## config.mk

```make
export PLATFORM = asap7
export DESIGN_NAME = etm_approx_pipe_flat
export DESIGN_NICKNAME = d
export VERILOG_FILES = /design/src/rtl/etm_pkg.sv /design/src/rtl/etm_approx_pipe_if.sv /design/src/rtl/etm_mask_gen.sv /design/src/rtl/etm_approx_pipe.sv /design/src/flat_wrapper.sv
export SDC_FILE = /design/constraint.sdc
export NUM_CORES = 1
export LEC_CHECK = 0
export BUFFER_PORTS_ARGS = -buffer_cell BUFx4_ASAP7_75t_R
export CORE_MARGIN = 0.75
export CORE_UTILIZATION = 35
export CORNER = WC
export DETAILED_ROUTE_END_ITERATION = 12
export PLACE_DENSITY_LB_ADDON = 0.1
export SETUP_SLACK_MARGIN = 5.0
export SYNTH_ARGS = -nofsm -noshare
export SYNTH_HDL_FRONTEND = slang
export SYNTH_SLANG_ARGS = --single-unit
```

## constraint.sdc

```tcl
# times in ps, capacitances in fF
create_clock -name clk -period 310 [get_ports clk]
set_clock_uncertainty 5 [all_clocks]
set_input_delay 15.5 -clock clk [delete_from_list [all_inputs] [get_ports clk]]
set_output_delay 15.5 -clock clk [all_outputs]
set_load 0.5 [all_outputs]
```

## src/rtl/etm_pkg.sv

```systemverilog
// rtl/etm_pkg.sv - shared constants and helpers for the ETM approximate-region pipeline
package etm_pkg;

  localparam logic MODE_FILL = 1'b0;
  localparam logic MODE_ZERO = 1'b1;

  // Bits needed to hold a leading-zero count in 0..w inclusive.
  function automatic int lz_width(input int w);
    int n;
    n = 0;
    while ((1 << n) < (w + 1)) n++;
    return n;
  endfunction

endpackage

```

## src/rtl/etm_approx_pipe_if.sv

```systemverilog
// rtl/etm_approx_pipe_if.sv - operand/result stream bundle for etm_approx_pipe
interface etm_approx_pipe_if
  import etm_pkg::*;
#(
  parameter int W   = 8,
  parameter int LZW = lz_width(W)
);

  logic           in_valid;
  logic           in_ready;
  logic [W-1:0]   a;
  logic [W-1:0]   b;
  logic           mode;
  logic           out_valid;
  logic           out_ready;
  logic [2*W-1:0] c;
  logic [LZW-1:0] lz;

  modport slave (
    input  in_valid, a, b, mode, out_ready,
    output in_ready, out_valid, c, lz
  );

  modport master (
    output in_valid, a, b, mode, out_ready,
    input  in_ready, out_valid, c, lz
  );

endinterface

```

## src/rtl/etm_mask_gen.sv

```systemverilog
// rtl/etm_mask_gen.sv - combinational leading-one thermometer mask and leading-zero count
module etm_mask_gen
  import etm_pkg::*;
#(
  parameter  int W   = 8,
  localparam int LZW = lz_width(W)
) (
  input  logic [W-1:0]   o,
  input  logic           mode,
  output logic [2*W-1:0] c,
  output logic [LZW-1:0] lz
);

  logic [W-1:0] upper;
  logic         acc;
  int           cnt;
  logic         found;

  // Sweep from the MSB down: once a one is seen every lower upper-half bit is set.
  always_comb begin
    upper = '0;
    acc   = 1'b0;
    for (int i = W - 1; i >= 0; i--) begin
      acc      = acc | o[i];
      upper[i] = acc;
    end
  end

  always_comb begin
    cnt   = W;
    found = 1'b0;
    for (int i = W - 1; i >= 0; i--) begin
      if (!found && o[i]) begin
        cnt   = W - 1 - i;
        found = 1'b1;
      end
    end
  end

  always_comb begin
    c[2*W-1:W] = upper;
    c[W-1:0]   = (mode == MODE_ZERO) ? '0 : {W{upper[0]}};
    lz         = LZW'(cnt);
  end

endmodule

```

## src/rtl/etm_approx_pipe.sv

```systemverilog
// rtl/etm_approx_pipe.sv - two-stage valid/ready pipeline around etm_mask_gen
module etm_approx_pipe
  import etm_pkg::*;
#(
  parameter  int W   = 8,
  localparam int LZW = lz_width(W)
) (
  input  logic               clk,
  input  logic               rst_n,
  etm_approx_pipe_if.slave   bus
);

  logic           s1_valid;
  logic [W-1:0]   s1_o;
  logic           s1_mode;
  logic           s2_valid;
  logic [2*W-1:0] s2_c;
  logic [LZW-1:0] s2_lz;
  logic           s1_adv;
  logic           s2_adv;
  logic [2*W-1:0] mg_c;
  logic [LZW-1:0] mg_lz;

  // S1 may fill even while S2 is stalled, so two beats can be held under backpressure.
  assign s2_adv       = ~s2_valid | bus.out_ready;
  assign s1_adv       = ~s1_valid | s2_adv;
  assign bus.in_ready = s1_adv;

  always_ff @(posedge clk or negedge rst_n) begin
    if (!rst_n) begin
      s1_valid <= 1'b0;
      s1_o     <= '0;
      s1_mode  <= MODE_FILL;
    end else if (s1_adv) begin
      s1_valid <= bus.in_valid;
      if (bus.in_valid) begin
        s1_o    <= bus.a | bus.b;
        s1_mode <= bus.mode;
      end
    end
  end

  etm_mask_gen #(.W(W)) u_mask_gen (
    .o    (s1_o),
    .mode (s1_mode),
    .c    (mg_c),
    .lz   (mg_lz)
  );

  always_ff @(posedge clk or negedge rst_n) begin
    if (!rst_n) begin
      s2_valid <= 1'b0;
      s2_c     <= '0;
      s2_lz    <= '0;
    end else if (s2_adv) begin
      s2_valid <= s1_valid;
      if (s1_valid) begin
        s2_c  <= mg_c;
        s2_lz <= mg_lz;
      end
    end
  end

  assign bus.out_valid = s2_valid;
  assign bus.c         = s2_c;
  assign bus.lz        = s2_lz;

endmodule
```

## src/flat_wrapper.sv

```systemverilog
// flat-port wrapper written by rule: the top's interface ports become plain ports
module etm_approx_pipe_flat import etm_pkg::*;
#(
  parameter  int W   = 8,
  localparam int LZW = lz_width(W)
)
  (clk, rst_n, bus_in_valid, bus_a, bus_b, bus_mode, bus_out_ready, bus_in_ready, bus_out_valid, bus_c, bus_lz);
  etm_approx_pipe_if #(.W(W)) bus_i ();
  input  logic clk;
  input  logic rst_n;
  input wire logic [$bits(bus_i.in_valid)-1:0] bus_in_valid;
  input wire logic [$bits(bus_i.a)-1:0] bus_a;
  input wire logic [$bits(bus_i.b)-1:0] bus_b;
  input wire logic [$bits(bus_i.mode)-1:0] bus_mode;
  input wire logic [$bits(bus_i.out_ready)-1:0] bus_out_ready;
  output wire logic [$bits(bus_i.in_ready)-1:0] bus_in_ready;
  output wire logic [$bits(bus_i.out_valid)-1:0] bus_out_valid;
  output wire logic [$bits(bus_i.c)-1:0] bus_c;
  output wire logic [$bits(bus_i.lz)-1:0] bus_lz;
  assign bus_i.in_valid = bus_in_valid;
  assign bus_i.a = bus_a;
  assign bus_i.b = bus_b;
  assign bus_i.mode = bus_mode;
  assign bus_i.out_ready = bus_out_ready;
  assign bus_in_ready = bus_i.in_ready;
  assign bus_out_valid = bus_i.out_valid;
  assign bus_c = bus_i.c;
  assign bus_lz = bus_i.lz;
  etm_approx_pipe #(.W(W)) u_core (.clk(clk), .rst_n(rst_n), .bus(bus_i));
endmodule
```

==> run_results.csv, run 1 <==
group,metric,value,unit
status,outcome,"complete, but fails checks",
status,violations,"setup timing",
sta,fin_crit_sh,103.0,%
yosys,synth_warnings,1,
cells_and_area,mostFrequentLayoutCells,"41 x BUFx4, 31 x BUFx2, 24 x DFFASRHQNx1, 24 x TIEHIx1, 23 x INVx1",
routing,drcViolationCount,0,
placement,numPortBuffers,42,
floorplanning,coreArea,47.02,µm²
routing,dr.first_iter.drc_count,18,
routing,ant_nets,0,
yosys,syn_inst,118,
yosys,synth.distinct_cells,26,
floorplanning,start_util,36.37,%
sta,period_needed,319.3,ps
clocking,clock_latency,72,ps
sta,rsz0062_at_grt,"yes",
hold_path,hold_end,"u_core.s1_o[4]",
critical_path,startpoint_type,"register",
power_and_ir_drop,fin_total_pwr,0.0001666,W
hold_path,hold_class,"input port to register",
cells_and_area,mostFrequentLayoutCell,"BUFx4",
cells_and_area,drive_above_1_share,51.83,%
sta,slew_headroom,50.73,%
placement,postPlaceCellArea,24.44,µm²
power_and_ir_drop,power_density,6047,nW/µm²
floorplanning,fp.dieW,8.490,µm
sta,drv_slew,0,
clocking,clk_pin_slew,61,ps
critical_path,setup.worst_path.end_class,"register",
cells_and_area,nFillCells,267,
yosys,ys_ff_latch,24,
clocking,cts_tree,"done",
cells_and_area,stdcell_area,27.56,µm²
hold_path,hp-start,"bus_b[4]",
yosys,ys_seq_area_share,53.20,%
routing,wl,330,µm
routing,vias_per_cell,5.160,
placement,hpwl,263.8,µm
critical_path,path_class,"register to register",
clocking,htreeDepth,1,
cells_and_area,area_delta_synth_final,61.13,%
routing,first_pass_iters,2,
grt,overflow,0,
cells_and_area,multiInputGateArea,6.605,µm²
placement,placed_cells,240,
clocking,clk_path_buf_depth,2,
sta,tightest_slew,157.7,ps
power_and_ir_drop,leakage,321.9,nW
cells_and_area,finalNonFillerCells,268,
critical_path,rr_worst_depth,5,
hold_path,hold_depth,3,
floorplanning,die_y,8.490,µm
placement,gp_congestion,0.5051,
power_and_ir_drop,peakVddDrop,0.001540,V
floorplanning,rows,25,
yosys,avgSynthCellArea,0.1449,µm²
cells_and_area,seq_area,9.098,µm²
critical_path,worstPathMaxFanout,3,
sta,finalHoldViolations,0,
job,drv_cap,0,
yosys,syn_area,17.10,µm²
sta,finalSetupViolCount,15,
routing,vias,1383,
floorplanning,num_io_pins,43,
critical_path,arrival,365,ps
clocking,cts.sinks,24,
sta,fin_setup_tns,-58.46,ps
routing,wire_per_inst,1.231,µm
critical_path,required,356,ps
clocking,numCtsBuffers,3,
grt,grt_pass1_wl,576,µm
grt,grt_max_degree,25,
floorplanning,die_area,72.08,µm²
sta,setup_ws,-9.312,ps
cells_and_area,num_antenna_cells,0,
cells_and_area,final_nets,240,
critical_path,r2r_end,"u_core.bus.lz[2]",
grt,grt_util_all_layers,6.410,%
clocking,clockRootBuffer,"BUFx2",
critical_path,r2r_start,"u_core.bus.out_valid",
cells_and_area,fin_util,58.60,%
grt,first_global_vias,1383,
sta,fmax,3132,MHz
critical_path,regToRegSetupSlack,-9,ps
==> synthesized netlist by cell type, drive strengths merged <==
cell type / instances / area share, %
TIEHI: 1 / 0.26
OR5: 1 / 0.68
NOR2: 2 / 1.4
BUF: 10 / 4.8
OA21: 11 / 6.6
AND2: 3 / 1.5
OR3: 11 / 5.6
AOI22: 2 / 1.7
DFFASRHQN: 24 / 53
AO221: 1 / 0.85
OR2: 1 / 0.51
AOI21: 4 / 2.7
AND4: 1 / 0.68
NAND2: 4 / 2.4
INV: 24 / 6.1
AO21: 6 / 3.2
OA22: 1 / 0.85
OAI21: 3 / 2.0
AO32: 1 / 0.68
AND3: 7 / 4.3
==> cell families (layout without fill, tap and decap cells) <==
| family | after synthesis | in the layout | share of synthesized area, % |
|---|---|---|---|
| simple gates | 30 | 31 | 17.05 |
| flops | 24 | 24 | 53.20 |
| other cells | 1 | 24 | 0.2558 |
| buf+inv | 34 | 110 | 10.91 |
| compound gates | 29 | 29 | 18.58 |
==> flip-flops by register name, summed over array words and instances, names as in the netlist <==
name,count
u_core.bus.out_valid,1
u_core.s1_o,8
u_core.bus.c,9
u_core.s1_valid,1
u_core.s1_mode,1
u_core.bus.lz,4
==> worst max-delay path by stage <==
stage / startpoint / to / slack [ps] / cells past startpoint
after global placement: u_core.bus.out_valid / u_core.s1_o[3] / -8 / 4
after CTS: u_core.bus.out_valid / u_core.bus.lz[2] / -10 / 5
after global routing: u_core.bus.out_valid / bus_out_valid / -21 / 4
final: u_core.bus.out_valid / u_core.bus.lz[2] / -9 / 5
after floorplan: u_core.bus.out_valid / u_core.bus.lz[2] / -37 / 5
after detailed placement: u_core.bus.out_valid / u_core.s1_o[2] / -11 / 4
==> what timing repair did <==
action / in CTS / in global routing
hold buffers: 9 / 6
endpoints found under the hold margin: 27 / 4
setup endpoints to repair: 28 / 31
setup buffers: 7 / 2
gates resized for setup: 18 / 2
pin swaps: 8 / 7
gates cloned: 1 / 0
==> stage by stage <==
stage | hold slack [ps] | setup slack (ps)
after CTS | 2.473 | -10.19
after detailed placement | 32.58 | -10.54
after global routing | 0.3537 | -21.49
after floorplan | -17.75 | -37.18
after global placement | 32.24 | -7.719
final | 3.770 | -9.312
==> layer usage <==
metal	wire length (µm)	share of wire [%]	up-vias	global-route usage (%)
M1	-	-	554	-
M2	115	35	739	12.67
M3	162	49	72	13.33
M4	34	10	18	2.446
M5	17	5.2	0	2.820
M6	0	0	0	0
M7	0	0	-	0
==> report_power, final <==
group	total (W)	internal, W	switching [W]
Combinational	0.0000581	0.0000353	0.0000226
Sequential	0.0000712	0.0000678	0.00000333
Clock	0.0000373	0.0000163	0.0000210
==> worst max-delay path, stage by stage, from the launching register on <==
cell         delay (ps)
DFFASRHQNx1         100
BUFx3                36
NOR2x2               20
OR2x2                42
OR5x1                79
OAI21x1              15
==> cell type report <==
type,instances,share of cell area [%]
inverters,24,3.862
repair buffers,82,28.62
well taps,50,5.291
flip-flops and latches,24,33.02
clock buffers,4,1.429
tie cells,24,3.810
multi-input cells,60,23.97
(Power assumes the default switching activity.)
==> run 2, diff against run 1 <==
- CORE_MARGIN: 0.75 -> 1
- CORE_UTILIZATION: 35 -> 40
- PLACE_DENSITY: not set -> 0.77
- PLACE_DENSITY_LB_ADDON: 0.1 -> not set
==> run_results.csv, run 2 (synthesis gave the netlist of run 1 again) <==
group,metric,value,unit
power_and_ir_drop,fin_total_pwr,0.0001681,W
routing,first_pass_iters,2,
grt,grt_util_all_layers,6.537,%
routing,vias_per_cell,5.106,
sta,fmax,3109,MHz
clocking,numCtsBuffers,3,
sta,finalHoldViolations,0,
job,drv_cap,0,
placement,postPlaceCellArea,24.25,µm²
status,violations,"setup timing",
cells_and_area,num_antenna_cells,0,
placement,dpl_worst_slack,-10.91,ps
critical_path,required,353,ps
placement,placed_cells,235,
clocking,cts_tree,"done",
critical_path,path_class,"register to register",
critical_path,setup.worst_path.end_class,"register",
routing,vias,1394,
critical_path,worstPathMaxFanout,5,
routing,drcViolationCount,0,
sta,setup_ws,-11.65,ps
floorplanning,coreArea,40.24,µm²
cells_and_area,final_nets,249,
clocking,clockRootBuffer,"BUFx2",
critical_path,r2r_end,"u_core.s1_o[5]",
clocking,clk_path_buf_depth,2,
critical_path,regToRegSetupSlack,-12,ps
clocking,clk_pin_slew,60,ps
grt,grt_max_degree,25,
sta,rsz0062_at_grt,"yes",
cells_and_area,area_delta_synth_final,64.28,%
cells_and_area,mostFrequentLayoutCells,"41 x BUFx4, 40 x BUFx2, 24 x DFFASRHQNx1, 24 x TIEHIx1, 22 x INVx1",
hold_path,hold_class,"input port to asynchronous set/reset pin",
critical_path,crit_end,"u_core.s1_o[5]",
power_and_ir_drop,leakage,329.4,nW
cells_and_area,drive_above_1_share,54.19,%
cells_and_area,mostFrequentLayoutCell,"BUFx4",
clocking,cts.sinks,24,
sta,drv_slew,0,
cells_and_area,fin_util,69.82,%
routing,m2Wirelength,117,µm
sta,period_needed,321.6,ps
critical_path,startpoint,"u_core.s1_valid",
grt,first_global_vias,1326,
clocking,clock_latency,73,ps
cells_and_area,finalNonFillerCells,273,
floorplanning,die_area,72.90,µm²
cells_and_area,largest_reg_flops,9,
routing,dr.first_iter.drc_count,26,
placement,numPortBuffers,42,
routing,wire_per_inst,1.377,µm
critical_path,rr_worst_depth,5,
clocking,htreeDepth,1,
sta,fin_crit_sh,103.8,%
routing,ant_nets,0,
floorplanning,die_y,8.538,µm
sta,slew_headroom,52.02,%
floorplanning,fp.dieW,8.538,µm
floorplanning,rows,23,
power_and_ir_drop,peakVddDrop,0.002832,V
critical_path,startpoint_type,"register",
status,outcome,"complete, but fails checks",
floorplanning,num_io_pins,43,
placement,hpwl,271,µm
grt,overflow,0,
floorplanning,start_util,42.50,%
routing,wl_m3,204,µm
routing,wl,376,µm
placement,gp_congestion,0.4909,
cells_and_area,stdcell_area,28.10,µm²
grt,grt_pass1_wl,563,µm
critical_path,r2r_start,"u_core.s1_valid",
sta,tightest_slew,153.5,ps
power_and_ir_drop,power_density,5984,nW/µm²
routing,route.m4.wl,39,µm
sta,finalSetupViolCount,14,
critical_path,arrival,365,ps
run 2: how the worst min path moves through the flow:
stage                         from               end  slack [ps]  cells past startpoint
after floorplan              rst_n  u_core.bus.c[10]         -18                      0
after global placement       rst_n   u_core.bus.c[9]          32                      1
after detailed placement     rst_n   u_core.bus.c[7]          32                      1
after CTS                 bus_b[0]    u_core.s1_o[0]           1                      3
after global routing      bus_a[5]    u_core.s1_o[5]           1                      3
final                        rst_n   u_core.bus.c[7]           3                      3
run 2: through the flow:
| step | hold WS (ps) | setup TNS [ps] |
|---|---|---|
| 2_1_floorplan | -17.75 | -232.4 |
| 3_3_place_gp | 31.60 | -67.03 |
| 3_5_place_dp | 32.23 | -115.5 |
| 4_1_cts | 1.147 | -85.56 |
| 5_1_grt | 1.171 | -191.4 |
| 6_report | 3.464 | -96.94 |
run 2: cell type report:
cell class	count	area (µm²)
sequential	24	9.098
timing repair buffer	91	8.369
tie	24	1.050
inverter	24	1.079
tap	46	1.341
fill	181	12.15
multi-input combinational	60	6.765
clock buffer	4	0.3937
run 2: critical path, stage by stage, from the launching register on:
cell and delay [ps]:
DFFASRHQNx1 107, OR3x1 56, BUFx3 39, NAND2x2 25, OR3x1 30, OA21x2 32
run 2: metal layers:
metal,GRT usage (%),vias up,part of all wire [%]
M1,-,572,-
M2,10.96,714,31
M3,14.69,85,54
M4,3.605,23,10
M5,2.604,0,4.0
M6,0,0,0
M7,0,-,0
run 2: what timing repair did:
action                     in CTS  in global routing
cloned                          1                  0
pin swaps                       8                  6
setup endpoints to repair      29                 22
resized for setup              19                  7
setup buffers                   8                  2
hold buffers                    9                 15
hold endpoints to repair       27                  8
run 2: report_power, final:
part	internal [W]	leakage (nW)	switching [W]
Sequential	0.0000678	65.6	0.00000376
Clock	0.0000163	6.13	0.0000209
Combinational	0.0000358	258	0.0000232
==> run 3, diff against run 2 <==
- PLACE_DENSITY: 0.77 -> 0.68
- TNS_END_PERCENT: not set -> 50
==> run_results.csv, run 3 (synthesis gave the netlist of run 1 again) <==
group,metric,value,unit
status,outcome,"complete, but fails checks",
status,violations,"setup timing",
hold_path,hold_class,"input port to register",
floorplanning,rows,23,
clocking,htreeDepth,1,
placement,gp_congestion,0.4737,
placement,hpwl,267.2,µm
power_and_ir_drop,p_int,0.0001076,W
routing,drcViolationCount,0,
sta,slew_headroom,50.63,%
sta,finalSetupViolCount,11,
sta,fin_setup_tns,-35.65,ps
floorplanning,fp.dieW,8.538,µm
sta,tightest_slew,158.0,ps
clocking,clockRootBuffer,"BUFx2",
critical_path,rr_worst_depth,5,
hold_path,hp-start,"bus_b[7]",
routing,vias,1327,
critical_path,r2r_start,"u_core.bus.out_valid",
sta,drv_slew,0,
power_and_ir_drop,combinationalPowerShare,35.0,%
critical_path,arrival,363,ps
critical_path,regToRegSetupSlack,-9,ps
sta,rsz0062_at_grt,"yes",
power_and_ir_drop,power_switching,0.00004479,W
clocking,clock_latency,72,ps
grt,grt_pass1_wl,576,µm
critical_path,r2r_end,"u_core.bus.lz[2]",
power_and_ir_drop,peakVddDrop,0.002353,V
power_and_ir_drop,clkPwrFrac,18.3,%
placement,dpl_worst_slack,-11.68,ps
critical_path,required,354,ps
floorplanning,die_y,8.538,µm
floorplanning,coreArea,40.24,µm²
floorplanning,start_util,42.50,%
routing,dr.first_iter.drc_count,12,
hold_path,hold_end,"u_core.s1_o[7]",
critical_path,startpoint_type,"register",
routing,ant_nets,0,
cells_and_area,num_antenna_cells,0,
cells_and_area,area_delta_synth_final,52.01,%
grt,grt_util_all_layers,6.310,%
power_and_ir_drop,switching_share,29.34,%
clocking,clk_path_buf_depth,2,
sta,fin_crit_sh,102.8,%
clocking,numCtsBuffers,3,
cells_and_area,final_nets,230,
sta,setup_ws,-8.805,ps
power_and_ir_drop,power_density,5874,nW/µm²
critical_path,worstPathMaxFanout,3,
cells_and_area,drive_above_1_share,48.79,%
clocking,clk_pin_slew,60,ps
clocking,cts_tree,"done",
grt,first_global_vias,1392,
power_and_ir_drop,leakage,295.6,nW
routing,wire_per_inst,1.296,µm
routing,wl,328,µm
cells_and_area,mostFrequentLayoutCell,"BUFx4",
floorplanning,num_io_pins,43,
critical_path,setup.worst_path.end_class,"register",
grt,overflow,0,
grt,grt_max_degree,25,
routing,vias_per_cell,5.245,
routing,first_pass_iters,2,
sta,period_needed,318.8,ps
sta,finalHoldViolations,0,
clocking,cts.sinks,24,
hold_path,hold_depth,3,
placement,numPortBuffers,42,
cells_and_area,mostFrequentLayoutCells,"41 x BUFx4, 24 x DFFASRHQNx1, 24 x TIEHIx1",
sta,fmax,3137,MHz
floorplanning,die_area,72.90,µm²
cells_and_area,largest_reg_flops,9,
power_and_ir_drop,p_seq_share,46.6,%
job,drv_cap,0,
critical_path,path_class,"register to register",
run 3: cell count changes in the layout (fill, tap and decap cells not counted), sizes merged:
cell,previous run,this run
BUF,95,75
run 3: critical path: stages (launching register included):
cell	delay, ps
DFFASRHQNx1	99
BUFx3	37
NOR2x2	20
OR2x2	42
OR5x1	78
OAI21x1	15
run 3: power by group through the flow:
stage	logic [W]	registers, W	clock network, W
5_1_grt	0.0000565	0.0000716	0.0000298
6_report	0.0000535	0.0000712	0.0000280
3_5_place_dp	0.0000476	0.0000735	0
2_1_floorplan	0.0000253	0.0000742	0
4_1_cts	0.0000538	0.0000711	0.0000281
3_3_place_gp	0.0000470	0.0000733	0
run 3: per-stage QoR:
stage	hold WS, ps	instance area [µm²]	instances	total power [W]	utilization (%)
2_1_floorplan	-17.75	18.11	141	0.00009954	-
3_5_place_dp	33.05	24.20	236	0.0001211	60.14
5_1_grt	1.207	26.00	253	0.0001579	64.60
6_report	3.960	26.00	253	0.0001527	64.60
4_1_cts	2.083	25.95	253	0.0001531	64.49
3_3_place_gp	32.56	24.20	236	0.0001204	60.14
run 3: how the worst max path moves through the flow:
stage / startpoint / to / slack [ps] / cells past startpoint
global route: u_core.bus.out_valid / u_core.bus.lz[2] / -20 / 5
finish: u_core.bus.out_valid / u_core.bus.lz[2] / -9 / 5
floorplan: u_core.bus.out_valid / u_core.bus.lz[2] / -37 / 5
CTS: u_core.bus.out_valid / u_core.bus.lz[2] / -9 / 5
global placement: u_core.bus.out_valid / u_core.s1_o[2] / -7 / 4
detailed placement: u_core.s1_valid / u_core.s1_o[5] / -12 / 4
run 3: metal layers:
layer  track usage, %  wire length, µm
M2              12.10              115
M3              13.64              166
M4              2.837               29
M5              2.170               17
M6                  0                0
M7                  0                0
run 3: final cells by class:
| type | count | area [µm²] |
|---|---|---|
| Clock buffer | 3 | 0.2187 |
| Sequential cell | 24 | 9.098 |
| Tap cell | 46 | 1.341 |
| Inverter | 24 | 1.064 |
| Fill cell | 227 | 14.24 |
| Tie cell | 24 | 1.050 |
| Multi-Input combinational cell | 60 | 6.386 |
| Timing Repair Buffer | 72 | 6.838 |
run 3: timing repair:
action,4_1_cts,5_1_grt
hold endpoints to repair,27,0
setup buffers,6,0
pin swaps,8,5
endpoints found under the setup margin,26,30
gates cloned,1,0
hold buffers,7,0
resized for setup,16,3
